This design was run with modified .lib files in place of the original ASAP7 PDK's. Gate delays, capacitances and power were changed (see the excerpt below), so these are not the results of the original ASAP7. The PDK's .lef, .gds and wire RC files are unchanged.

--- src/rtl/stage_sink.sv ---
// Sink stage: a small FIFO drained into a registered output, with a
// sequence checker (each word should be the previous word plus one) and a running sum.
module stage_sink #(
    parameter int DEPTH = 4,
    parameter int DW    = 16
) (
    input  logic          i_clk,
    input  logic          i_rst,
    input  logic          i_valid,
    input  logic [DW-1:0] i_data,
    output logic          o_stall,
    input  logic          i_internal_stall,
    input  logic          i_flush,
    output logic [DW-1:0] o_data,
    output logic          o_data_valid,
    output logic          o_seq_err,
    output logic [7:0]    o_err_count,
    output logic [31:0]   o_sum
);

    localparam int AW = (DEPTH > 1) ? $clog2(DEPTH) : 1;
    localparam int CW = $clog2(DEPTH + 1);

    typedef enum logic {
        UNARMED = 1'b0,
        TRACK   = 1'b1
    } chk_state_t;

    logic [DW-1:0] mem [DEPTH];

    logic [AW-1:0] wr_ptr_reg, wr_ptr_next;
    logic [AW-1:0] rd_ptr_reg, rd_ptr_next;
    logic [CW-1:0] occ_reg, occ_next;

    logic [DW-1:0] data_reg;
    logic          data_valid_reg;
    logic          seq_err_reg;
    logic [7:0]    err_count_reg;
    logic [31:0]   sum_reg;

    chk_state_t    state_reg, state_next;
    logic [DW-1:0] expected_reg, expected_next;

    logic          full;
    logic          push;
    logic          pop;
    logic          mismatch;
    logic [DW-1:0] pop_word;

    // Full is decoded from the registered occupancy only, so a push is refused
    // while full even if the same cycle also pops.
    assign full     = (occ_reg == CW'(DEPTH));
    assign push     = i_valid && !full && !i_flush;
    assign pop      = (occ_reg != '0) && !i_internal_stall && !i_flush;
    assign pop_word = mem[rd_ptr_reg];

    // Storage carries no reset; only entries below the occupancy are ever read.
    always_ff @(posedge i_clk) begin
        if (push) begin
            mem[wr_ptr_reg] <= i_data;
        end
    end

    always_comb begin
        wr_ptr_next = wr_ptr_reg;
        rd_ptr_next = rd_ptr_reg;
        occ_next    = occ_reg;
        if (i_flush) begin
            wr_ptr_next = '0;
            rd_ptr_next = '0;
            occ_next    = '0;
        end else begin
            if (push) begin
                wr_ptr_next = wr_ptr_reg + 1'b1;
            end
            if (pop) begin
                rd_ptr_next = rd_ptr_reg + 1'b1;
            end
            if (push && !pop) begin
                occ_next = occ_reg + 1'b1;
            end else if (pop && !push) begin
                occ_next = occ_reg - 1'b1;
            end
        end
    end

    always_ff @(posedge i_clk or posedge i_rst) begin
        if (i_rst) begin
            wr_ptr_reg <= '0;
            rd_ptr_reg <= '0;
            occ_reg    <= '0;
        end else begin
            wr_ptr_reg <= wr_ptr_next;
            rd_ptr_reg <= rd_ptr_next;
            occ_reg    <= occ_next;
        end
    end

    // Checker: the first pop after reset or flush only arms the expectation.
    always_comb begin
        state_next    = state_reg;
        expected_next = expected_reg;
        mismatch      = 1'b0;
        if (pop) begin
            state_next    = TRACK;
            expected_next = pop_word + DW'(1);
            if ((state_reg == TRACK) && (pop_word != expected_reg)) begin
                mismatch = 1'b1;
            end
        end
        if (i_flush) begin
            state_next = UNARMED;
        end
    end

    always_ff @(posedge i_clk or posedge i_rst) begin
        if (i_rst) begin
            state_reg    <= UNARMED;
            expected_reg <= '0;
        end else begin
            state_reg    <= state_next;
            expected_reg <= expected_next;
        end
    end

    always_ff @(posedge i_clk or posedge i_rst) begin
        if (i_rst) begin
            data_reg       <= '0;
            data_valid_reg <= 1'b0;
            seq_err_reg    <= 1'b0;
            err_count_reg  <= '0;
            sum_reg        <= '0;
        end else begin
            data_valid_reg <= pop;
            seq_err_reg    <= mismatch;
            if (pop) begin
                data_reg <= pop_word;
                sum_reg  <= sum_reg + 32'(pop_word);
            end
            if (mismatch && (err_count_reg != 8'hFF)) begin
                err_count_reg <= err_count_reg + 8'd1;
            end
        end
    end

    assign o_stall      = full;
    assign o_data       = data_reg;
    assign o_data_valid = data_valid_reg;
    assign o_seq_err    = seq_err_reg;
    assign o_err_count  = err_count_reg;
    assign o_sum        = sum_reg;

endmodule

--- config.mk ---
export PLATFORM = asap7
export DESIGN_NAME = stage_sink
export DESIGN_NICKNAME = d
export VERILOG_FILES = /design/src/rtl/stage_sink.sv
export SDC_FILE = /design/constraint.sdc
export NUM_CORES = 1
export LEC_CHECK = 0
export BC_NLDM_LIB_FILES = /design/modified/asap7sc7p5t_AO_RVT_FF_nldm_211120.lib /design/modified/asap7sc7p5t_INVBUF_RVT_FF_nldm_220122.lib /design/modified/asap7sc7p5t_OA_RVT_FF_nldm_211120.lib /design/modified/asap7sc7p5t_SIMPLE_RVT_FF_nldm_211120.lib /design/modified/asap7sc7p5t_SEQ_RVT_FF_nldm_220123.lib
export BUFFER_PORTS_ARGS = -buffer_cell BUFx2_ASAP7_75t_R
export CORE_UTILIZATION = 50
export CORNER = BC
export DETAILED_ROUTE_END_ITERATION = 12
export PLACE_DENSITY = 0.7
export SLEW_MARGIN = 20
export SYNTH_ARGS = -nofsm -noshare
export SYNTH_HDL_FRONTEND = slang
export SYNTH_SLANG_ARGS = --single-unit
--- constraint.sdc ---
# times in ps, capacitances in fF
create_clock -name i_clk -period 390 [get_ports i_clk]
set_input_delay 78 -clock i_clk [delete_from_list [all_inputs] [get_ports i_clk]]
set_output_delay 78 -clock i_clk [all_outputs]
set_load 0.5 [all_outputs]
--- asap7_excerpts/config.mk ---
# Excerpt of asap7/config.mk
# The design's config.mk overrides what is set with ?=.
export DONT_USE_CELLS          = *x1p*_ASAP7* *xp*_ASAP7*
export DONT_USE_CELLS          += SDF* ICG*
export MIN_ROUTING_LAYER       ?= M2
export MIN_CLK_ROUTING_LAYER   ?= M4
export MAX_ROUTING_LAYER       ?= M7
--- asap7_excerpts/tech.lef ---
# Excerpt of asap7/lef/asap7_tech_1x_201209.lef
LAYER M2
  TYPE ROUTING ;
  DIRECTION HORIZONTAL ;
  WIDTH 0.018 ;
  PITCH 0.045 0.036 ;
END M2
LAYER M3
  TYPE ROUTING ;
  DIRECTION VERTICAL ;
  PITCH 0.036 ;
  WIDTH 0.018 ;
END M3
LAYER M4
  TYPE ROUTING ;
  DIRECTION HORIZONTAL ;
  PITCH 0.048 ;
  WIDTH 0.024 ;
END M4
LAYER M5
  TYPE ROUTING ;
  DIRECTION VERTICAL ;
  PITCH 0.048 ;
  WIDTH 0.024 ;
END M5
LAYER M6
  TYPE ROUTING ;
  DIRECTION HORIZONTAL ;
  PITCH 0.064 ;
  WIDTH 0.032 ;
END M6
LAYER M7
  TYPE ROUTING ;
  DIRECTION VERTICAL ;
  PITCH 0.064 ;
  WIDTH 0.032 ;
  TYPE ROUTING ;
  DIRECTION VERTICAL ;
END M7
# Excerpt of asap7/lef/asap7sc7p5t_28_R_1x_220121a.lef
SITE asap7sc7p5t
  CLASS CORE ;
  SIZE 0.054 BY 0.270 ;
END asap7sc7p5t
--- asap7_excerpts/setRC.tcl ---
# Excerpt of asap7/setRC.tcl
# Resistance in kohm and capacitance in fF, per um of wire. Final timing uses extracted values instead.
set_layer_rc -layer M2 -resistance 4.62311E-02 -capacitance 1.84542E-01
set_layer_rc -layer M3 -resistance 3.63251E-02 -capacitance 1.53955E-01
set_layer_rc -layer M4 -resistance 2.03083E-02 -capacitance 1.89434E-01
set_layer_rc -layer M5 -resistance 1.93005E-02 -capacitance 1.71593E-01
set_layer_rc -layer M6 -resistance 1.18619E-02 -capacitance 1.76146E-01
set_layer_rc -layer M7 -resistance 1.25311E-02 -capacitance 1.47030E-01
set_wire_rc -signal -resistance 3.23151E-02 -capacitance 1.73323E-01
set_wire_rc -clock -resistance 5.13971E-02 -capacitance 1.44549E-01
--- asap7_excerpts/modified/cells.lib ---
/* Modified .lib (not the original ASAP7 values) */
/* An excerpt, not the whole library; the values are the modified ones that the flow read. It holds,
   for a selection of cell families, the type with the most instances after synthesis of the first
   run. It also covers part of the worst setup path after synthesis of the first run. Some of that
   path's arcs have their delay table, with only the index points near the path's slews and loads.
   Where several tables fit an arc's edges, the slowest sets its delay; tables that set no delay on
   this path are left out. Further tables are examples, with their first few index points only.
   Units and nominal conditions, the same in each file, are given once. Other cells, attributes and
   tables are omitted. */
/* /design/modified/asap7sc7p5t_AO_RVT_FF_nldm_211120.lib (modified) */
library (asap7sc7p5t_AO_RVT_FF_nldm_211120) {
  delay_model : table_lookup;
  capacitive_load_unit (1,ff);
  leakage_power_unit : "1pW";
  time_unit : "1ps";
  voltage_unit : "1V";
  nom_voltage : 0.77;
  lu_table_template (delay_template_7x7_x1) {
    variable_1 : input_net_transition;
    variable_2 : total_output_net_capacitance;
  }
  cell (AO21x1_ASAP7_75t_R) {
    area : 0.08748;
    leakage_power () {
      value : 63.9718;
    }
    pin (Y) {
      direction : output;
      function : "(A1 * A2) + (B)";
      timing () {
        related_pin : "A2";
        timing_sense : positive_unate;
        timing_type : combinational;
        cell_rise (delay_template_7x7_x1) {
          index_1 ("5, 10, 20, 40");
          index_2 ("1.44, 2.88, 5.76");
          values ( \
            "14.3677, 18.3532, 25.8958", \
            "15.7195, 19.7091, 27.2565", \
            "17.9008, 21.9185, 29.4142", \
            "20.5332, 24.6107, 32.2903" \
          );
        }
      }
    }
    pin (A1) {
      direction : input;
      capacitance : 0.651008;
      rise_capacitance : 0.651008;
      fall_capacitance : 0.642177;
    }
    pin (A2) {
      direction : input;
      capacitance : 0.665882;
      rise_capacitance : 0.665882;
      fall_capacitance : 0.665701;
    }
    pin (B) {
      direction : input;
      capacitance : 0.666186;
      rise_capacitance : 0.658159;
      fall_capacitance : 0.666186;
    }
  }
}
/* /design/modified/asap7sc7p5t_INVBUF_RVT_FF_nldm_220122.lib (modified) */
library (asap7sc7p5t_INVBUF_RVT_FF_nldm_211120) {
  lu_table_template (delay_template_7x7_x1) {
    variable_1 : input_net_transition;
    variable_2 : total_output_net_capacitance;
  }
  cell (BUFx2_ASAP7_75t_R) {
    area : 0.0729;
    leakage_power () {
      value : 100.025;
    }
    pin (Y) {
      direction : output;
      function : "A";
    }
    pin (A) {
      direction : input;
      capacitance : 0.594353;
      rise_capacitance : 0.594353;
      fall_capacitance : 0.594007;
    }
  }
  cell (BUFx3_ASAP7_75t_R) {
    area : 0.08748;
    pin (Y) {
      direction : output;
      function : "A";
      timing () {
        related_pin : "A";
        timing_sense : positive_unate;
        timing_type : combinational;
        cell_rise (delay_template_7x7_x1) {
          index_1 ("10, 20, 40");
          index_2 ("2.88, 5.76, 11.52");
          values ( \
            "14.0387, 16.7812, 21.8229", \
            "16.6202, 19.3747, 24.3756", \
            "20.0721, 22.8575, 27.9461" \
          );
        }
      }
    }
    pin (A) {
      direction : input;
      capacitance : 0.714318;
      rise_capacitance : 0.714167;
      fall_capacitance : 0.714318;
    }
  }
  cell (INVx1_ASAP7_75t_R) {
    area : 0.04374;
    leakage_power () {
      value : 36.5301;
    }
    pin (Y) {
      direction : output;
      function : "!A";
      timing () {
        related_pin : "A";
        timing_sense : negative_unate;
        timing_type : combinational;
        cell_rise (delay_template_7x7_x1) {
          index_1 ("10, 20, 40, 80");
          index_2 ("2.88, 5.76, 11.52");
          values ( \
            "7.6788, 12.3146, 21.5144", \
            "9.80532, 14.4435, 23.6141", \
            "13.0788, 18.6712, 27.9872", \
            "17.6052, 25.134, 36.413" \
          );
        }
      }
    }
    pin (A) {
      direction : input;
      capacitance : 0.984551;
      rise_capacitance : 0.984496;
      fall_capacitance : 0.984551;
    }
  }
}
/* /design/modified/asap7sc7p5t_OA_RVT_FF_nldm_211120.lib (modified) */
library (asap7sc7p5t_OA_RVT_FF_nldm_211120) {
  lu_table_template (delay_template_7x7_x1) {
    variable_1 : input_net_transition;
    variable_2 : total_output_net_capacitance;
  }
  cell (OA21x2_ASAP7_75t_R) {
    area : 0.10206;
    leakage_power () {
      value : 80.5072;
    }
    pin (Y) {
      direction : output;
      function : "(A1 * B) + (A2 * B)";
      timing () {
        related_pin : "B";
        timing_sense : positive_unate;
        timing_type : combinational;
        when : "(A1 * !A2)";
        cell_fall (delay_template_7x7_x1) {
          index_1 ("10, 20, 40");
          index_2 ("1.44, 2.88");
          values ( \
            "9.17878, 10.5855", \
            "11.1963, 12.616", \
            "14.0985, 15.6112" \
          );
        }
      }
    }
    pin (A1) {
      direction : input;
      capacitance : 0.599806;
      rise_capacitance : 0.591816;
      fall_capacitance : 0.599806;
    }
    pin (A2) {
      direction : input;
      capacitance : 0.629035;
      rise_capacitance : 0.629035;
      fall_capacitance : 0.628968;
    }
    pin (B) {
      direction : input;
      capacitance : 0.617231;
      rise_capacitance : 0.617231;
      fall_capacitance : 0.610374;
    }
  }
}
/* /design/modified/asap7sc7p5t_SIMPLE_RVT_FF_nldm_211120.lib (modified) */
library (asap7sc7p5t_SIMPLE_RVT_FF_nldm_250407) {
  lu_table_template (delay_template_7x7) {
    variable_1 : input_net_transition;
    variable_2 : total_output_net_capacitance;
  }
  power_lut_template (power_template_7x7) {
    variable_1 : input_transition_time;
    variable_2 : total_output_net_capacitance;
  }
  cell (AND2x2_ASAP7_75t_R) {
    area : 0.08748;
    cell_leakage_power : 74.9394;
    leakage_power () {
      value : 74.9394;
    }
    pin (Y) {
      direction : output;
      function : "(A * B)";
      timing () {
        related_pin : "B";
        timing_sense : positive_unate;
        timing_type : combinational;
        cell_rise (delay_template_7x7) {
          index_1 ("5, 10");
          index_2 ("1.44, 2.88");
          values ( \
            "13.6794, 16.0402", \
            "15.047, 17.3974" \
          );
        }
      }
    }
    pin (A) {
      direction : input;
      capacitance : 0.537251;
      rise_capacitance : 0.537251;
      fall_capacitance : 0.526524;
    }
    pin (B) {
      direction : input;
      capacitance : 0.54816;
      rise_capacitance : 0.547332;
      fall_capacitance : 0.54816;
    }
  }
  cell (FAx1_ASAP7_75t_R) {
    area : 0.20412;
    pin (CON) {
      direction : output;
      function : "(!A * !B) + (!A * !CI) + (!B * !CI)";
      timing () {
        related_pin : "CI";
        timing_sense : negative_unate;
        timing_type : combinational;
        when : "(A * !B)";
        cell_fall (delay_template_7x7) {
          index_1 ("10, 20");
          index_2 ("1.44, 2.88");
          values ( \
            "11.6269, 16.11", \
            "13.8794, 18.3748" \
          );
        }
      }
    }
    pin (SN) {
      direction : output;
      function : "(A * B * !CI) + (A * !B * CI) + (!A * B * CI) + (!A * !B * !CI)";
    }
    pin (A) {
      direction : input;
      capacitance : 2.16588;
      rise_capacitance : 2.16588;
      fall_capacitance : 2.16388;
    }
    pin (B) {
      direction : input;
      capacitance : 2.3765;
      rise_capacitance : 2.37303;
      fall_capacitance : 2.3765;
    }
    pin (CI) {
      direction : input;
      capacitance : 1.75037;
      rise_capacitance : 1.74798;
      fall_capacitance : 1.75037;
    }
  }
  cell (MAJx2_ASAP7_75t_R) {
    area : 0.13122;
    cell_leakage_power : 153.564;
    leakage_power () {
      value : 153.564;
    }
    pin (Y) {
      direction : output;
      function : "(A * B) + (A * C) + (B * C)";
    }
    pin (A) {
      direction : input;
      capacitance : 0.699694;
      rise_capacitance : 0.699694;
      fall_capacitance : 0.69937;
    }
    pin (B) {
      direction : input;
      capacitance : 1.32574;
      rise_capacitance : 1.31403;
      fall_capacitance : 1.32574;
    }
    pin (C) {
      direction : input;
      capacitance : 1.14168;
      rise_capacitance : 1.13898;
      fall_capacitance : 1.14168;
    }
  }
  cell (NAND2x1_ASAP7_75t_R) {
    area : 0.08748;
    cell_leakage_power : 71.5623;
    leakage_power () {
      value : 71.5623;
    }
    pin (Y) {
      direction : output;
      function : "(!A) + (!B)";
      timing () {
        related_pin : "A";
        timing_sense : negative_unate;
        timing_type : combinational;
        cell_rise (delay_template_7x7) {
          index_1 ("5, 10");
          index_2 ("0.72, 1.44");
          values ( \
            "5.50601, 6.92761", \
            "6.66973, 8.09982" \
          );
        }
      }
    }
    pin (A) {
      direction : input;
      capacitance : 1.04661;
      rise_capacitance : 1.04661;
      fall_capacitance : 1.01395;
    }
    pin (B) {
      direction : input;
      capacitance : 1.04813;
      rise_capacitance : 1.04657;
      fall_capacitance : 1.04813;
    }
  }
  cell (NOR2x1_ASAP7_75t_R) {
    area : 0.08748;
    cell_leakage_power : 28.8999;
    leakage_power () {
      value : 28.8999;
    }
    pin (Y) {
      direction : output;
      function : "(!A * !B)";
      timing () {
        related_pin : "A";
        timing_sense : negative_unate;
        timing_type : combinational;
        cell_rise (delay_template_7x7) {
          index_1 ("5, 10, 20");
          index_2 ("0.72, 1.44");
          values ( \
            "5.69748, 7.28375", \
            "6.72087, 8.35777", \
            "8.03932, 9.99096" \
          );
        }
      }
      internal_power () {
        related_pin : "B";
        rise_power (power_template_7x7) {
          index_1 ("5, 10");
          index_2 ("0.72, 1.44");
          values ( \
            "0.512844, 0.524696", \
            "0.499667, 0.509495" \
          );
        }
      }
    }
    pin (A) {
      direction : input;
      capacitance : 1.20928;
      rise_capacitance : 1.16855;
      fall_capacitance : 1.20928;
    }
    pin (B) {
      direction : input;
      capacitance : 1.22565;
      rise_capacitance : 1.22565;
      fall_capacitance : 1.22348;
    }
  }
  cell (OR3x1_ASAP7_75t_R) {
    area : 0.08748;
    cell_leakage_power : 80.0874;
    leakage_power () {
      value : 80.0874;
    }
    pin (Y) {
      direction : output;
      function : "(A) + (B) + (C)";
      timing () {
        related_pin : "A";
        timing_sense : positive_unate;
        timing_type : combinational;
        cell_rise (delay_template_7x7) {
          index_1 ("5, 10, 20");
          index_2 ("0.72, 1.44");
          values ( \
            "9.78582, 11.8248", \
            "11.1644, 13.2059", \
            "13.0473, 15.1183" \
          );
        }
      }
    }
    pin (A) {
      direction : input;
      capacitance : 0.673306;
      rise_capacitance : 0.673306;
      fall_capacitance : 0.672041;
    }
    pin (B) {
      direction : input;
      capacitance : 0.631583;
      rise_capacitance : 0.619504;
      fall_capacitance : 0.631583;
    }
    pin (C) {
      direction : input;
      capacitance : 0.665656;
      rise_capacitance : 0.652158;
      fall_capacitance : 0.665656;
    }
  }
  cell (TIEHIx1_ASAP7_75t_R) {
    area : 0.04374;
    cell_leakage_power : 0.596744;
    leakage_power () {
      value : 0.596744;
    }
    pin (H) {
      direction : output;
      function : "1";
    }
  }
  cell (XNOR2x2_ASAP7_75t_R) {
    area : 0.16038;
    cell_leakage_power : 143.559;
    leakage_power () {
      value : 143.559;
    }
    pin (Y) {
      direction : output;
      function : "(A * B) + (!A * !B)";
      timing () {
        related_pin : "B";
        timing_sense : non_unate;
        timing_type : combinational;
        cell_rise (delay_template_7x7) {
          index_1 ("5, 10, 20");
          index_2 ("1.44, 2.88");
          values ( \
            "15.2103, 16.9151", \
            "16.311, 18.0106", \
            "18.2867, 19.9853" \
          );
        }
      }
      internal_power () {
        related_pin : "B";
        rise_power (power_template_7x7) {
          index_1 ("5, 10, 20");
          index_2 ("1.44, 2.88");
          values ( \
            "0.93532, 0.95008", \
            "0.926385, 0.940262", \
            "0.920968, 0.935123" \
          );
        }
      }
    }
    pin (A) {
      direction : input;
      capacitance : 1.17964;
      rise_capacitance : 1.17265;
      fall_capacitance : 1.17964;
    }
    pin (B) {
      direction : input;
      capacitance : 1.10563;
      rise_capacitance : 1.10563;
      fall_capacitance : 1.00086;
    }
  }
}
/* /design/modified/asap7sc7p5t_SEQ_RVT_FF_nldm_220123.lib (modified) */
library (asap7sc7p5t_SEQ_RVT_FF_nldm_220123) {
  lu_table_template (delay_template_7x7) {
    variable_1 : input_net_transition;
    variable_2 : total_output_net_capacitance;
  }
  power_lut_template (passive_power_template_7x1) {
    variable_1 : input_transition_time;
  }
  cell (DFFASRHQNx1_ASAP7_75t_R) {
    area : 0.37908;
    leakage_power () {
      value : 196.391;
    }
    pin (QN) {
      direction : output;
      function : "IQN";
      timing () {
        related_pin : "CLK";
        timing_sense : non_unate;
        timing_type : rising_edge;
        cell_fall (delay_template_7x7) {
          index_1 ("5, 10");
          index_2 ("2.88, 5.76");
          values ( \
            "33.1972, 40.0368", \
            "34.2891, 41.1267" \
          );
        }
      }
    }
    pin (CLK) {
      direction : input;
      capacitance : 0.684287;
      rise_capacitance : 0.684287;
      fall_capacitance : 0.684023;
      internal_power () {
        when : "(!D * !RESETN * !SETN * !QN)";
        rise_power (passive_power_template_7x1) {
          index_1 ("5, 10");
          values ( \
            "0.270945, 0.267025" \
          );
        }
      }
    }
    pin (D) {
      direction : input;
      capacitance : 0.847863;
      rise_capacitance : 0.847863;
      fall_capacitance : 0.843895;
    }
    pin (RESETN) {
      direction : input;
      capacitance : 1.09196;
      rise_capacitance : 1.09196;
      fall_capacitance : 1.08841;
    }
    pin (SETN) {
      direction : input;
      capacitance : 1.58367;
      rise_capacitance : 1.58047;
      fall_capacitance : 1.58367;
    }
    ff (IQN,IQNN) {
      clear : "!SETN";
      clocked_on : "CLK";
      next_state : "!D";
      preset : "!RESETN";
    }
  }
}
(results with the modified .lib)
# Yosys cells after proc, flatten, opt, wreduce, memory -nomap -nowiden
# Memories as Yosys holds them, arrays and structs flattened.
# Cells that the tools add are included.
[totals] elab_cells=51 ramBits=64 ff_bits=82 mem_count=1 in_bits=21 output_inout_bits=59
[classes] n_mux=13 addsub=7 eq_ne=3 n_reduce_logical=17
[mem_list] name="mem" depth=4 width=16 rd=1 rd_ports_with_merged_regs=0 write_ports=1 line="29" rtl="logic [DW-1:0] mem [DEPTH];"
[ops] operator="$add 32x16->32" count=1
[ops] operator="$add 16x1->16 const B" count=1
[ops] operator="$ne 16x16->1" count=1
[ops] operator="$mux 3" count=3
[ops] operator="$add 8x1->8 const B" count=1
[ops] operator="$logic_and 1x1->1" count=8
[ops] operator="$mux 2" count=4
[ops] operator="$ne 8x8->1 const B" count=1
[ops] operator="$mux 1" count=6
[ops] operator="$reduce_bool 3->1" count=2
[ops] operator="$logic_not 1->1" count=5
[ops] operator="$add 2x1->2 const B" count=2
[ops] operator="$reduce_bool 2->1" count=2
[ops] operator="$add 3x1->3 const B" count=1
[ops] operator="$eq 3x3->1 const B" count=1
[ops] operator="$sub 3x1->3 const B" count=1

# Longest topological paths before layout
# Gate-level depths: netlist of the first run.
[logic_depth] depth_word=9 ltp_mapped=14 ltp_nobuf=13

# Least setup slack after synthesis of the first run
# Ideal clock, no wire load.
[synth_path] path_kind="register to register" startpoint="register rd_ptr_reg[1]" endpoint="register sum_reg[12] (netlist: o_sum[12])" synth_period_minus_slack_ps=283.8 path_slack_ps=106.2 required_time_ps=379.7 setup_time_ps=10.3 stages_incl_launch_ff=14 arrival_ps=273.4 cell_sequence="DFFASRHQNx1 INVx1 BUFx3 AO211x2 AO21x1 FAx1 OA21x2 OA33x2 AO32x1 AO32x1 AO21x1 XNOR2x2 AND2x2 XNOR2x2"
[synth_between] elab_chain_len=2
[synth_lines] element="start: declaration" line="32" rtl="logic [AW-1:0] rd_ptr_reg, rd_ptr_next;"
[synth_lines] element="start signal: assignment" line="94" rtl="rd_ptr_reg <= rd_ptr_next;"
[synth_lines] element="$mem_v2 4x16"
[synth_lines] element="$add 32x16->32" line="138" rtl="sum_reg <= sum_reg + 32'(pop_word);"
[synth_lines] element="end signal: assignment" line="138"
[synth_lines] element="end: declaration" line="39" rtl="logic [31:0] sum_reg;"
# Every way passes these cells.
# A chain may end at the register's enable or synchronous reset.

# Final worst setup path of the first run
[layout_path] startpoint="register rd_ptr_reg[1]" endpoint="register expected_reg[15]"
[layout_between] elab_chain_len=2
[layout_lines] element="$mem_v2 4x16"
[layout_lines] element="$add 16x1->16" line="106" rtl="expected_next = pop_word + DW'(1);"
[layout_lines] element="end signal: assignment" line="122" rtl="expected_reg <= expected_next;"
[layout_lines] element="end: declaration" line="42" rtl="logic [DW-1:0] expected_reg, expected_next;"
# Every way passes these cells.

# The excerpt's cells in the synthesized netlist of the first run
[synth_cells_by_type] lib_cell="NOR2x1" count=105 area_um2=9.185
[synth_cells_by_type] lib_cell="INVx1" count=104 area_um2=4.549
[synth_cells_by_type] lib_cell="AO21x1" count=92 area_um2=8.048
[synth_cells_by_type] lib_cell="DFFASRHQNx1" count=82 area_um2=31.085
[synth_cells_by_type] lib_cell="XNOR2x2" count=78 area_um2=12.510
[synth_cells_by_type] lib_cell="BUFx2" count=42 area_um2=3.062
[synth_cells_by_type] lib_cell="OR3x1" count=41 area_um2=3.587
[synth_cells_by_type] lib_cell="NAND2x1" count=39 area_um2=3.412
[synth_cells_by_type] lib_cell="AND2x2" count=34 area_um2=2.974
[synth_cells_by_type] lib_cell="OA21x2" count=31 area_um2=3.164
[synth_cells_by_type] lib_cell="MAJx2" count=8 area_um2=1.050
[synth_cells_by_type] lib_cell="BUFx3" count=2 area_um2=0.175
[synth_cells_by_type] lib_cell="FAx1" count=1 area_um2=0.204
[synth_cells_by_type] lib_cell="TIEHIx1" count=1 area_um2=0.044
[synth_cells_by_type] lib_cell="other types (29)" count=230 area_um2=39.293
[synth_cells_by_type] lib_cell="total" count=890 area_um2=122.341

# Worst setup path after synthesis of the first run, arc by arc
# Ideal clock, no wire load.
[synth_launch] path_kind="register to register" launch_clock_arrival_ps=0.0
[synth_path_arcs] lib_cell="DFFASRHQNx1" arc="CLK to QN" edges="rise to fall" in_slew_ps=0.0 load_cap_fF=4.44 arc_delay_ps=35.8 t_out_ps=35.8
[synth_path_arcs] lib_cell="INVx1" arc="A to Y" edges="fall to rise" in_slew_ps=24.3 load_cap_fF=3.81 arc_delay_ps=12.1 t_out_ps=47.9
[synth_path_arcs] lib_cell="BUFx3" arc="A to Y" edges="rise to rise" in_slew_ps=16.7 load_cap_fF=9.59 arc_delay_ps=21.9 t_out_ps=69.7
[synth_path_arcs] lib_cell="AO211x2" arc="A1 to Y" edges="rise to rise" in_slew_ps=21.2 load_cap_fF=2.82 arc_delay_ps=27.3 t_out_ps=97.0
[synth_path_arcs] lib_cell="AO21x1" arc="A2 to Y" edges="rise to rise" in_slew_ps=13.4 load_cap_fF=2.76 arc_delay_ps=20.1 t_out_ps=117.1
[synth_path_arcs] lib_cell="FAx1" arc="CI to CON" edges="rise to fall" in_slew_ps=19.0 load_cap_fF=2.16 arc_delay_ps=15.9 t_out_ps=133.0
[synth_path_arcs] lib_cell="OA21x2" arc="B to Y" edges="fall to fall" in_slew_ps=23.8 load_cap_fF=1.82 arc_delay_ps=12.1 t_out_ps=145.1
[synth_path_arcs] lib_cell="OA33x2" arc="B1 to Y" edges="fall to fall" in_slew_ps=5.9 load_cap_fF=2.96 arc_delay_ps=19.3 t_out_ps=164.4
[synth_path_arcs] lib_cell="AO32x1" arc="A1 to Y" edges="fall to fall" in_slew_ps=10.5 load_cap_fF=1.58 arc_delay_ps=22.6 t_out_ps=187.0
[synth_path_arcs] lib_cell="AO32x1" arc="A1 to Y" edges="fall to fall" in_slew_ps=12.6 load_cap_fF=2.41 arc_delay_ps=25.3 t_out_ps=212.3
[synth_path_arcs] lib_cell="AO21x1" arc="A1 to Y" edges="fall to fall" in_slew_ps=16.3 load_cap_fF=1.00 arc_delay_ps=18.1 t_out_ps=230.4
[synth_path_arcs] lib_cell="XNOR2x2" arc="B to Y" edges="fall to rise" in_slew_ps=8.5 load_cap_fF=0.55 arc_delay_ps=14.9 t_out_ps=245.3
[synth_path_arcs] lib_cell="AND2x2" arc="B to Y" edges="rise to rise" in_slew_ps=5.0 load_cap_fF=1.11 arc_delay_ps=13.1 t_out_ps=258.4
[synth_path_arcs] lib_cell="XNOR2x2" arc="B to Y" edges="rise to rise" in_slew_ps=7.2 load_cap_fF=0.85 arc_delay_ps=15.0 t_out_ps=273.4
[synth_capture] arrival_ps=273.4 required_time_ps=379.7 path_slack_ps=106.2

(results with the modified .lib)
==> run summary, run 1 <==
Status: complete, no violations
Ys async rst share: 56.2%
Remaining Overflow, GRT: 0
Final setup violating endpoints: 0
Hpwl dp: 1.65 mm
Syn Std Cell Area: 122 um^2
Area after DPL: 133 um^2
Inst Count DP: 1,127
First-pass GRT wire length: 3.66 mm
Worst-case vdd ir drop: 7.01 mV
P_leak: 75.5 nW
Vias in the first global route: 7,353
Iteration-0 DRC Markers: 187
DRT Pass-1 Iters: 4
Vias per cell: 6.93
CTS Sinks: 146
# DRC: 0
Final Hold Vio Count: 0
Yosys warns: 1
Post-Route Skew: 5.54 ps
Antenna cell count: 0
Worst-Margin Slew: 106 ps
WHS Endpoint: state_reg
Cell Rows: 57
Reg2reg path depth: 11
Crit Reg-Reg Endpoint: expected_reg[15]
Final Max Slew Viols: 0
TritonCTS Buffers: 17
Setup_tns: 0 ps
FF-to-FF Start: rd_ptr_reg[1]
Average size of a mapped cell: 0.137 um^2
Starting Density: 50.9%
Hold-fix buffers, CTS: 0
Required @ worst endpoint: 439 ps
Nets: 1,054
CTS tree: done
Flop and latch count out of synthesis: 146
Crit Path Class: flop to flop
CTS root buffer: BUFx4
Final Worst Setup Slack: 67.5 ps
Synth Instances: 890
R2r setup slk: 67 ps
RSZ-0062 raised after global routing: no
WL per Instance: 1.94 um
Setup bufs post-CTS: 0
M3 Routed Length: 1.03 mm
Distinct cells, synth: 43
CP Launch Type: flop
Critical path endpoint category: flop
Slowest CP cell: DFFASRHQNx1
IO buf count: 79
Post-synthesis sequential area ratio: 40.7%
Share of cells above drive strength 1: 32.8%
Chip width: 17.6 um
Max-cap violations: 0
CP Data Arrival Time: 372 ps
Worst-skew pair later-pin latency: 63 ps
Wire length on M2: 991 um
IO Pins: 80
Power per cell area: 21,200 nW/um^2
Hold WC Path Type: input port to flop
Top reg by flops: mem
Full die area: 311 um^2
M4 wire len: 166 um
Largest net degree at the start of global routing: 48
Final WL: 2.25 mm
Max reg flops: 64
Worst-path cell chain: BUFx6f, NAND2x1, OA211x2, OR2x2, AND5x2, NAND2x1, OR4x1, OR4x2, OR4x1, XNOR2x1, AO21x2
Area Growth Syn to Fin: 13.5%
H-tree depth: 4
Post-cts resize count: 0
Final GP Congestion: 0.573
Pre-CTS setup slack: 71.4 ps
Hold Path Origin: i_flush
WHS Path Cells: 2
Post-layout min period: 323 ps
Chip height: 17.6 um
DRT antenna net count: 0
Fin cells: 1,159
Slew HR: 67.0%
Max Fclk: 3100 MHz
CP max FO: 47
Predominant post-synthesis flop cell: DFFASRHQNx1
Final instance area: 139 um^2
Crit path largest cell delay: 49 ps
Clock tree buffer depth: 2
Final Cycle Share: 82.7%
Core area: 240 um^2
Total global-route track usage: 9.10%
Routed vias: 8,027
Reg clk slew, reported paths: 16 ps
Hold slack: 25.9 ps
==> layout by cell type (no fill, tap or decap), types with 10 or more instances in the layout <==
master / n
INVx1: 103
TIEHIx1: 82
AND4x1: 13
BUFx2: 79
AND2x2: 34
OA211x2: 29
AND3x1: 20
OR2x2: 16
OAI21x1: 17
OR3x1: 41
OR4x1: 10
NOR2x1: 105
BUFx10: 16
DFFHQNx1: 64
NAND2x1: 39
OA21x2: 31
AO21x1: 92
XNOR2x2: 78
DFFASRHQNx1: 82
==> layer usage <==
metal / track usage, % / up-vias / share of wire [%]
M1: - / 3145 / -
M5: 2.41 / 0 / 2.8
M2: 23.5 / 4430 / 44
M4: 2.14 / 69 / 7.4
M7: 0 / - / 0
M3: 16.9 / 383 / 46
M6: 0 / 0 / 0
==> through the flow <==
stage	utilization (%)	total power [W]
5_1_grt	57.8	0.00305
6_report	57.8	0.00295
3_5_place_dp	55.3	0.00225
2_1_floorplan	-	0.00201
3_3_place_gp	55.0	0.00224
4_1_cts	57.8	0.00296
==> cells in the mapped netlist, types with 2 or more instances <==
| master | instances | share of area, % |
|---|---|---|
| OA211x2 | 29 | 2.8 |
| AOI211x1 | 5 | 0.72 |
| BUFx2 | 42 | 2.5 |
| OAI21x1 | 17 | 1.6 |
| NOR2x1 | 105 | 7.5 |
| AOI21x1 | 9 | 0.86 |
| BUFx3 | 2 | 0.14 |
| XOR2x2 | 4 | 0.52 |
| BUFx6f | 4 | 0.48 |
| OA21x2 | 31 | 2.6 |
| AND5x1 | 5 | 0.48 |
| AOI221x1 | 2 | 0.33 |
| OR2x2 | 16 | 1.1 |
| OR3x1 | 41 | 2.9 |
| OA22x2 | 2 | 0.24 |
| OR4x1 | 10 | 0.83 |
| OA31x2 | 3 | 0.54 |
| AO32x1 | 6 | 0.57 |
| MAJx2 | 8 | 0.86 |
| XNOR2x2 | 78 | 10 |
| DFFASRHQNx1 | 82 | 25 |
| OAI22x1 | 2 | 0.24 |
| INVx1 | 104 | 3.7 |
| AND2x2 | 34 | 2.4 |
| AND3x1 | 20 | 1.4 |
| DFFHQNx1 | 64 | 15 |
| AO21x1 | 92 | 6.6 |
| NAND2x1 | 39 | 2.8 |
| AND4x1 | 13 | 1.1 |
| AO211x2 | 8 | 1.5 |
==> power by group <==
part / total (W) / switching [W] / internal (W)
registers: 0.000922 / 0.000218 / 0.000704
logic: 0.00131 / 0.000604 / 0.000705
clock network: 0.000717 / 0.000339 / 0.000378
==> worst max path at each step <==
| stage | from | endpoint | slack [ps] | cells after the start |
|---|---|---|---|---|
| floorplan | rd_ptr_reg[1] | o_sum[12] | 106 | 13 |
| global placement | rd_ptr_reg[1] | expected_reg[15] | 78 | 11 |
| detailed placement | rd_ptr_reg[1] | expected_reg[15] | 71 | 11 |
| CTS | rd_ptr_reg[1] | expected_reg[15] | 67 | 11 |
| global route | rd_ptr_reg[1] | expected_reg[15] | 56 | 11 |
| finish | rd_ptr_reg[1] | expected_reg[15] | 67 | 11 |
==> cell type report <==
type	instances	area (um^2)
inverters	104	4.56
flip-flops and latches	146	49.7
repair buffers	90	7.30
fillers	1271	101
well taps	114	3.32
clock inverters	14	2.49
clock buffers	18	3.60
multi-input cells	591	64.2
tie cells	82	3.59
==> cells by family after synthesis <==
family | Yosys count | share of synthesized area, %
other | 1 | 0.0358
AO/OA/AOI/OAI | 209 | 19.0
flip-flops | 146 | 40.7
buffers and inverters | 152 | 6.84
AND/OR/NAND/NOR | 290 | 21.6
XOR/XNOR | 83 | 10.9
adder cells (fa/ha/maj) | 9 | 1.02
==> critical path: cells and delay by family, from the launching register on <==
kind	cells	cell delay, ps
xor gates and xnor gates	1	9
DFF	1	49
AOI/OAI and AO/OA	2	33
buffers and inverters	1	28
and+or+nand+nor	7	182
No activity file was read; power rests on OpenSTA's default activity.
==> run 2, diff against run 1 <==
- PLACE_DENSITY: 0.7 -> 0.73
- clock period: 390 -> 285 ps (I/O delays scaled with it)
(results with the modified .lib)
==> run 2 against run 1 <==
Net effect: setup slack got worse by 62 ps; maximum frequency rose by 15%; utilization rose by 1.9 points; clock power rose by 42%; largest cell class unchanged; largest power group unchanged.
==> run summary, run 2 (same netlist as run 1, synthesis figures left out) <==
Final WL: 2.32 mm (+3.2%)
P_leak: 81.2 nW (+7.6%)
Required @ worst endpoint: 335 ps (-105 ps)
Chip width: 17.6 um (unchanged)
Worst-case vdd ir drop: 10.4 mV (+48%)
Full die area: 311 um^2 (unchanged)
Critical path endpoint category: flop
Final Cycle Share: 98.2% (+16 points)
CP Launch Type: flop
Top reg by flops: mem
Crit Path Class: flop to flop
IO buf count: 79 (unchanged)
Most common cell after layout, fill and taps aside: NOR2x1
Hpwl dp: 1.72 mm (+4.4%)
Area Growth Syn to Fin: 17.1%
WL per Instance: 1.92 um (-0.73%)
H-tree depth: 4 (unchanged)
Final core utilization: 59.7% (+1.9 points)
Max reg flops: 64 (unchanged)
Core area: 240 um^2 (unchanged)
Total global-route track usage: 9.14% (+0.044 points)
Worst-skew pair later-pin latency: 63 ps (about the same)
CP max FO: 9 (-81%)
Hold-fix buffers, CTS: 0 (unchanged)
Status: complete, no violations
Nets: 1,100 (+4.4%)
Final instance area: 143 um^2 (+3.2%)
CTS tree: done
TritonCTS Buffers: 17 (unchanged)
Hold WC Path Type: input port to flop
Power per cell area: 29,300 nW/um^2 (+38%)
# DRC: 0 (unchanged)
Max-cap violations: 0 (unchanged)
Routed vias: 8,252 (+2.8%)
Post-Route Skew: 5.99 ps (+0.454 ps)
CTS root buffer: BUFx4
Final setup violating endpoints: 0 (unchanged)
Clock tree buffer depth: 2 (unchanged)
Final Max Slew Viols: 0 (unchanged)
First-pass GRT wire length: 3.66 mm (about the same)
DRT Pass-1 Iters: 3 (-1)
IO Pins: 80 (unchanged)
Post-layout min period: 280 ps (-42.6 ps)
Iteration-0 DRC Markers: 166 (-11%)
Vias per cell: 6.85 (-1.1%)
CP Data Arrival Time: 330 ps (-42 ps)
Starting Density: 50.9% (unchanged)
Crit path largest cell delay: 31 ps (-18 ps)
Area after DPL: 136 um^2 (+2.6%)
Chip height: 17.6 um (unchanged)
Cell Rows: 57 (unchanged)
Reg clk slew, reported paths: 17 ps (about the same)
Final GP Congestion: 0.575 (+0.49%)
Final Hold Vio Count: 0 (unchanged)
CTS Sinks: 146 (unchanged)
Max Fclk: 3570 MHz (+15%)
DRT antenna net count: 0 (unchanged)
Leading cell types in the layout, fill and taps excluded: 105 x NOR2x1, 102 x INVx1, 92 x AO21x1
Worst-Margin Slew: 119 ps (+13.6 ps)
Share of cells above drive strength 1: 35.7% (+2.9 points)
Worst-path cell chain: BUFx6f, AND2x2, AO211x2, AO21x1, FAx1, OA31x2, OA33x2, AO32x1, AO32x1, AO21x1, XNOR2x2, AND2x2, XNOR2x2
Remaining Overflow, GRT: 0 (unchanged)
Largest net degree at the start of global routing: 45 (-6.3%)
Slowest CP cell: DFFASRHQNx1
Vias in the first global route: 7,504 (+2.1%)
Slew HR: 62.8% (-4.3 points)
Antenna cell count: 0 (unchanged)
==> run 2: worst max-delay path: cells and delay by family (launching register included) <==
| family | cells | cell delay [ps] |
|---|---|---|
| AOI/OAI and AO/OA | 7 | 134 |
| xor gates and xnor gates | 2 | 34 |
| DFF | 1 | 31 |
| and+or+nand+nor | 2 | 30 |
| adders and majority gates | 1 | 20 |
| buffers and inverters | 1 | 16 |
==> run 2: area by class of cell <==
cell class,instances,area [um^2]
tie,82,3.59
tap,114,3.32
fill,1236,96.9
clock inverter,15,3.21
timing repair buffer,136,11.3
sequential,146,49.7
clock buffer,17,3.37
multi-input combinational,591,64.2
inverter,104,4.58
==> run 2: per-stage QoR <==
step	setup TNS, ps	instances	total power (W)	hold slack, ps	setup slack, ps
floorplan	0	971	0.00275	25.3	1.24
global placement	0	1169	0.00317	26.2	10.2
detailed placement	0	1169	0.00318	26.3	4.64
CTS	0	1201	0.00420	3.59	0.193
global route	-0.171	1205	0.00432	0.144	-0.171
finish	0	1205	0.00419	3.50	5.06
==> run 2: per-layer routing <==
metal / wire (um) / GRT usage, %
M2: 979 / 23.0
M3: 1090 / 17.4
M4: 198 / 2.59
M5: 51 / 1.91
M6: 0 / 0
M7: 0 / 0
==> run 2: final timing paths <==
path	cells past startpoint	from	slack [ps]	end
max	13	rd_ptr_reg[1]	5	o_sum[12]
min	2	i_flush	3	state_reg
max reg2reg	13	rd_ptr_reg[1]	5	o_sum[12]
min reg2reg	1	state_reg	26	state_reg
max in group asynchronous	3	i_rst	190	rd_ptr_reg[0]
min in group asynchronous	2	i_rst	24	o_seq_err
==> run 2: timing repair <==
action                     CTS  global route
gates resized for setup      0             2
setup endpoints to repair    0             6
setup buffers                0             2
==> run 2: power by group <==
group / switching [W] / leakage, nW / internal, W
Combinational: 0.000855 / 55.8 / 0.00105
Sequential: 0.000301 / 19.9 / 0.000963
Clock: 0.000515 / 5.50 / 0.000505
Total: 0.00167 / 81.2 / 0.00252
==> run 3, diff against run 2 <==
- CTS_BUF_LIST: not set -> BUFx4_ASAP7_75t_R BUFx8_ASAP7_75t_R
(results with the modified .lib)
==> run 3 against run 2 <==
Net effect: utilization is 0.18 points lower; clock power decreased by 9.9%; largest cell class unchanged; setup slack about the same; sequential power hardly changed; combinational power about the same; non-clock buffer count unchanged; clock skew is 0.10 ps lower; die area stayed put; cell count unchanged; via count increased by 0.24%.
==> run summary, run 3 (same netlist as run 1, synthesis figures left out) <==
Status: complete, no violations
Area Growth Syn to Fin: 16.8%
Reg clk slew, reported paths: 18 ps (about the same)
Final GP Congestion: 0.575 (unchanged)
Max Fclk: 3570 MHz (about the same)
Post-layout min period: 280 ps (-0.00314 ps)
Post-Route Skew: 5.89 ps (-0.102 ps)
Worst-case vdd ir drop: 10.1 mV (-3.3%)
Crit path largest cell delay: 32 ps (about the same)
Max-cap violations: 0 (unchanged)
CTS tree: done
Final Worst Setup Slack: 5.07 ps (+0.00314 ps)
CP Launch Type: flop
Vias per cell: 6.86 (+0.24%)
Antenna cell count: 0 (unchanged)
Crit Path Class: flop to flop
CP Data Arrival Time: 327 ps (-3 ps)
Remaining Overflow, GRT: 0 (unchanged)
Final Max Slew Viols: 0 (unchanged)
Top reg by flops: mem
Final setup violating endpoints: 0 (unchanged)
Cell Int Power: 0.00243 W (-3.6%)
RSZ-0062 raised after global routing: no
Core area: 240 um^2 (unchanged)
Power after layout: 0.00409 W (-2.5%)
Routed vias: 8,272 (+0.24%)
Chip width: 17.6 um (unchanged)
First-pass GRT wire length: 3.65 mm (-0.25%)
Starting Density: 50.9% (unchanged)
Most common cell after layout, fill and taps aside: NOR2x1
Full die area: 311 um^2 (unchanged)
Power per cell area: 28,600 nW/um^2 (-2.2%)
Pre-CTS setup slack: 4.64 ps (unchanged)
Worst-skew pair later-pin latency: 60 ps (-4 ps)
IO buf count: 79 (unchanged)
IO Pins: 80 (unchanged)
Nets: 1,100 (unchanged)
Required @ worst endpoint: 332 ps (-3 ps)
Slew HR: 62.8% (+0.070 points)
Hpwl dp: 1.72 mm (unchanged)
Seq pwr share: 30.9% (+0.7 points)
Total global-route track usage: 9.10% (-0.036 points)
Vias in the first global route: 7,492 (-0.16%)
Chip height: 17.6 um (unchanged)
CP max FO: 9 (unchanged)
CTS root buffer: BUFx4
Worst-Margin Slew: 119 ps (-0.223 ps)
P_leak: 80.5 nW (-0.91%)
Final WL: 2.31 mm (-0.13%)
NetSw: 0.00166 W (-0.79%)
Setup_tns: 0 ps (unchanged)
DRT antenna net count: 0 (unchanged)
Hold WC Path Type: input port to flop
Fillers: 1,250 (+1.1%)
TritonCTS Buffers: 17 (unchanged)
Iteration-0 DRC Markers: 167 (+0.60%)
# DRC: 0 (unchanged)
Critical path endpoint category: flop
Leading cell types in the layout, fill and taps excluded: 105 x NOR2x1, 102 x INVx1, 92 x AO21x1
CTS Sinks: 146 (unchanged)
Switching Share: 40.5% (+0.68 points)
Clock tree buffer depth: 2 (unchanged)
DRT Pass-1 Iters: 4 (+1)
Share of cells above drive strength 1: 35.7% (unchanged)
WL per Instance: 1.92 um (-0.13%)
Max reg flops: 64 (unchanged)
Final Cycle Share: 98.2% (about the same)
Largest net degree at the start of global routing: 45 (unchanged)
Worst-path cell chain: BUFx6f, AND2x2, AO211x2, AO21x1, FAx1, OA31x2, OA33x2, AO32x1, AO32x1, AO21x1, XNOR2x2, AND2x2, XNOR2x2
Cell Rows: 57 (unchanged)
Power share of the clock group: 22.5% (-1.8 points)
Slowest CP cell: DFFASRHQNx1
H-tree depth: 4 (unchanged)
Comb power frac: 46.6% (+1.1 points)
Final Hold Vio Count: 0 (unchanged)
run 3: cell types whose count changed in the layout (fill, tap and decap cells not counted):
cell	delta
BUFx4f	+1
BUFx3	-1
BUFx8	+16
BUFx10	-16
run 3: final cells by class:
type                       instances  area (um^2)  share of cell area (%)
inverter                         104         4.58                    3.20
clock buffer                      17         2.90                    2.03
tie                               82         3.59                    2.51
sequential                       146         49.7                    34.8
timing repair buffer             136         11.3                    7.93
clock inverter                    15         3.21                    2.25
multi-input combinational        591         64.2                    44.9
tap                              114         3.32                    2.33
run 3: power groups by stage:
stage	logic, W	registers [W]	clock network (W)
after floorplan	0.00151	0.00123	0
after global placement	0.00189	0.00128	0
after detailed placement	0.00190	0.00128	0
after CTS	0.00191	0.00126	0.000922
after global routing	0.00199	0.00128	0.000947
final	0.00191	0.00126	0.000919
run 3: worst paths after layout:
path,start,to,slack (ps),cells past startpoint
setup reg to reg,rd_ptr_reg[1],o_sum[12],5,13
hold / removal,i_flush,state_reg,7,2
min in group asynchronous,i_rst,o_seq_err,27,2
hold reg to reg,state_reg,state_reg,26,1
max in group asynchronous,i_rst,rd_ptr_reg[0],187,3
setup / recovery,rd_ptr_reg[1],o_sum[12],5,13
run 3: through the flow:
stage               area (um^2)  util (%)  instances  hold WS (ps)
finish                      143      59.5       1205          7.08
CTS                         142      59.3       1201          6.14
global route                143      59.5       1205          3.20
global placement            136      56.7       1169          26.2
detailed placement          136      56.7       1169          26.3
floorplan                   126         -        971          25.3
run 3: metal layers:
metal	global-route usage [%]	share of wire, %	vias up	wire, um
M4	2.55	8.3	59	192
M6	0	0	0	0
M2	22.8	42	4575	978
M3	17.4	47	402	1090
M7	0	0	-	0
M1	-	-	3236	-
M5	1.91	2.2	0	50
run 3: timing repair:
action	in CTS	in global routing
endpoints found under the setup margin	0	7
resized for setup	0	3
hold buffers	0	0
setup buffers	0	2
run 3: worst max-delay path, delay by kind of cell, from the launching register on:
kind                       cells  cell delay (ps)
adders and majority gates      1               20
xor gates and xnor gates       2               34
buffers and inverters          1               16
DFF                            1               32
and+or+nand+nor                2               30
AOI/OAI and AO/OA              7              134
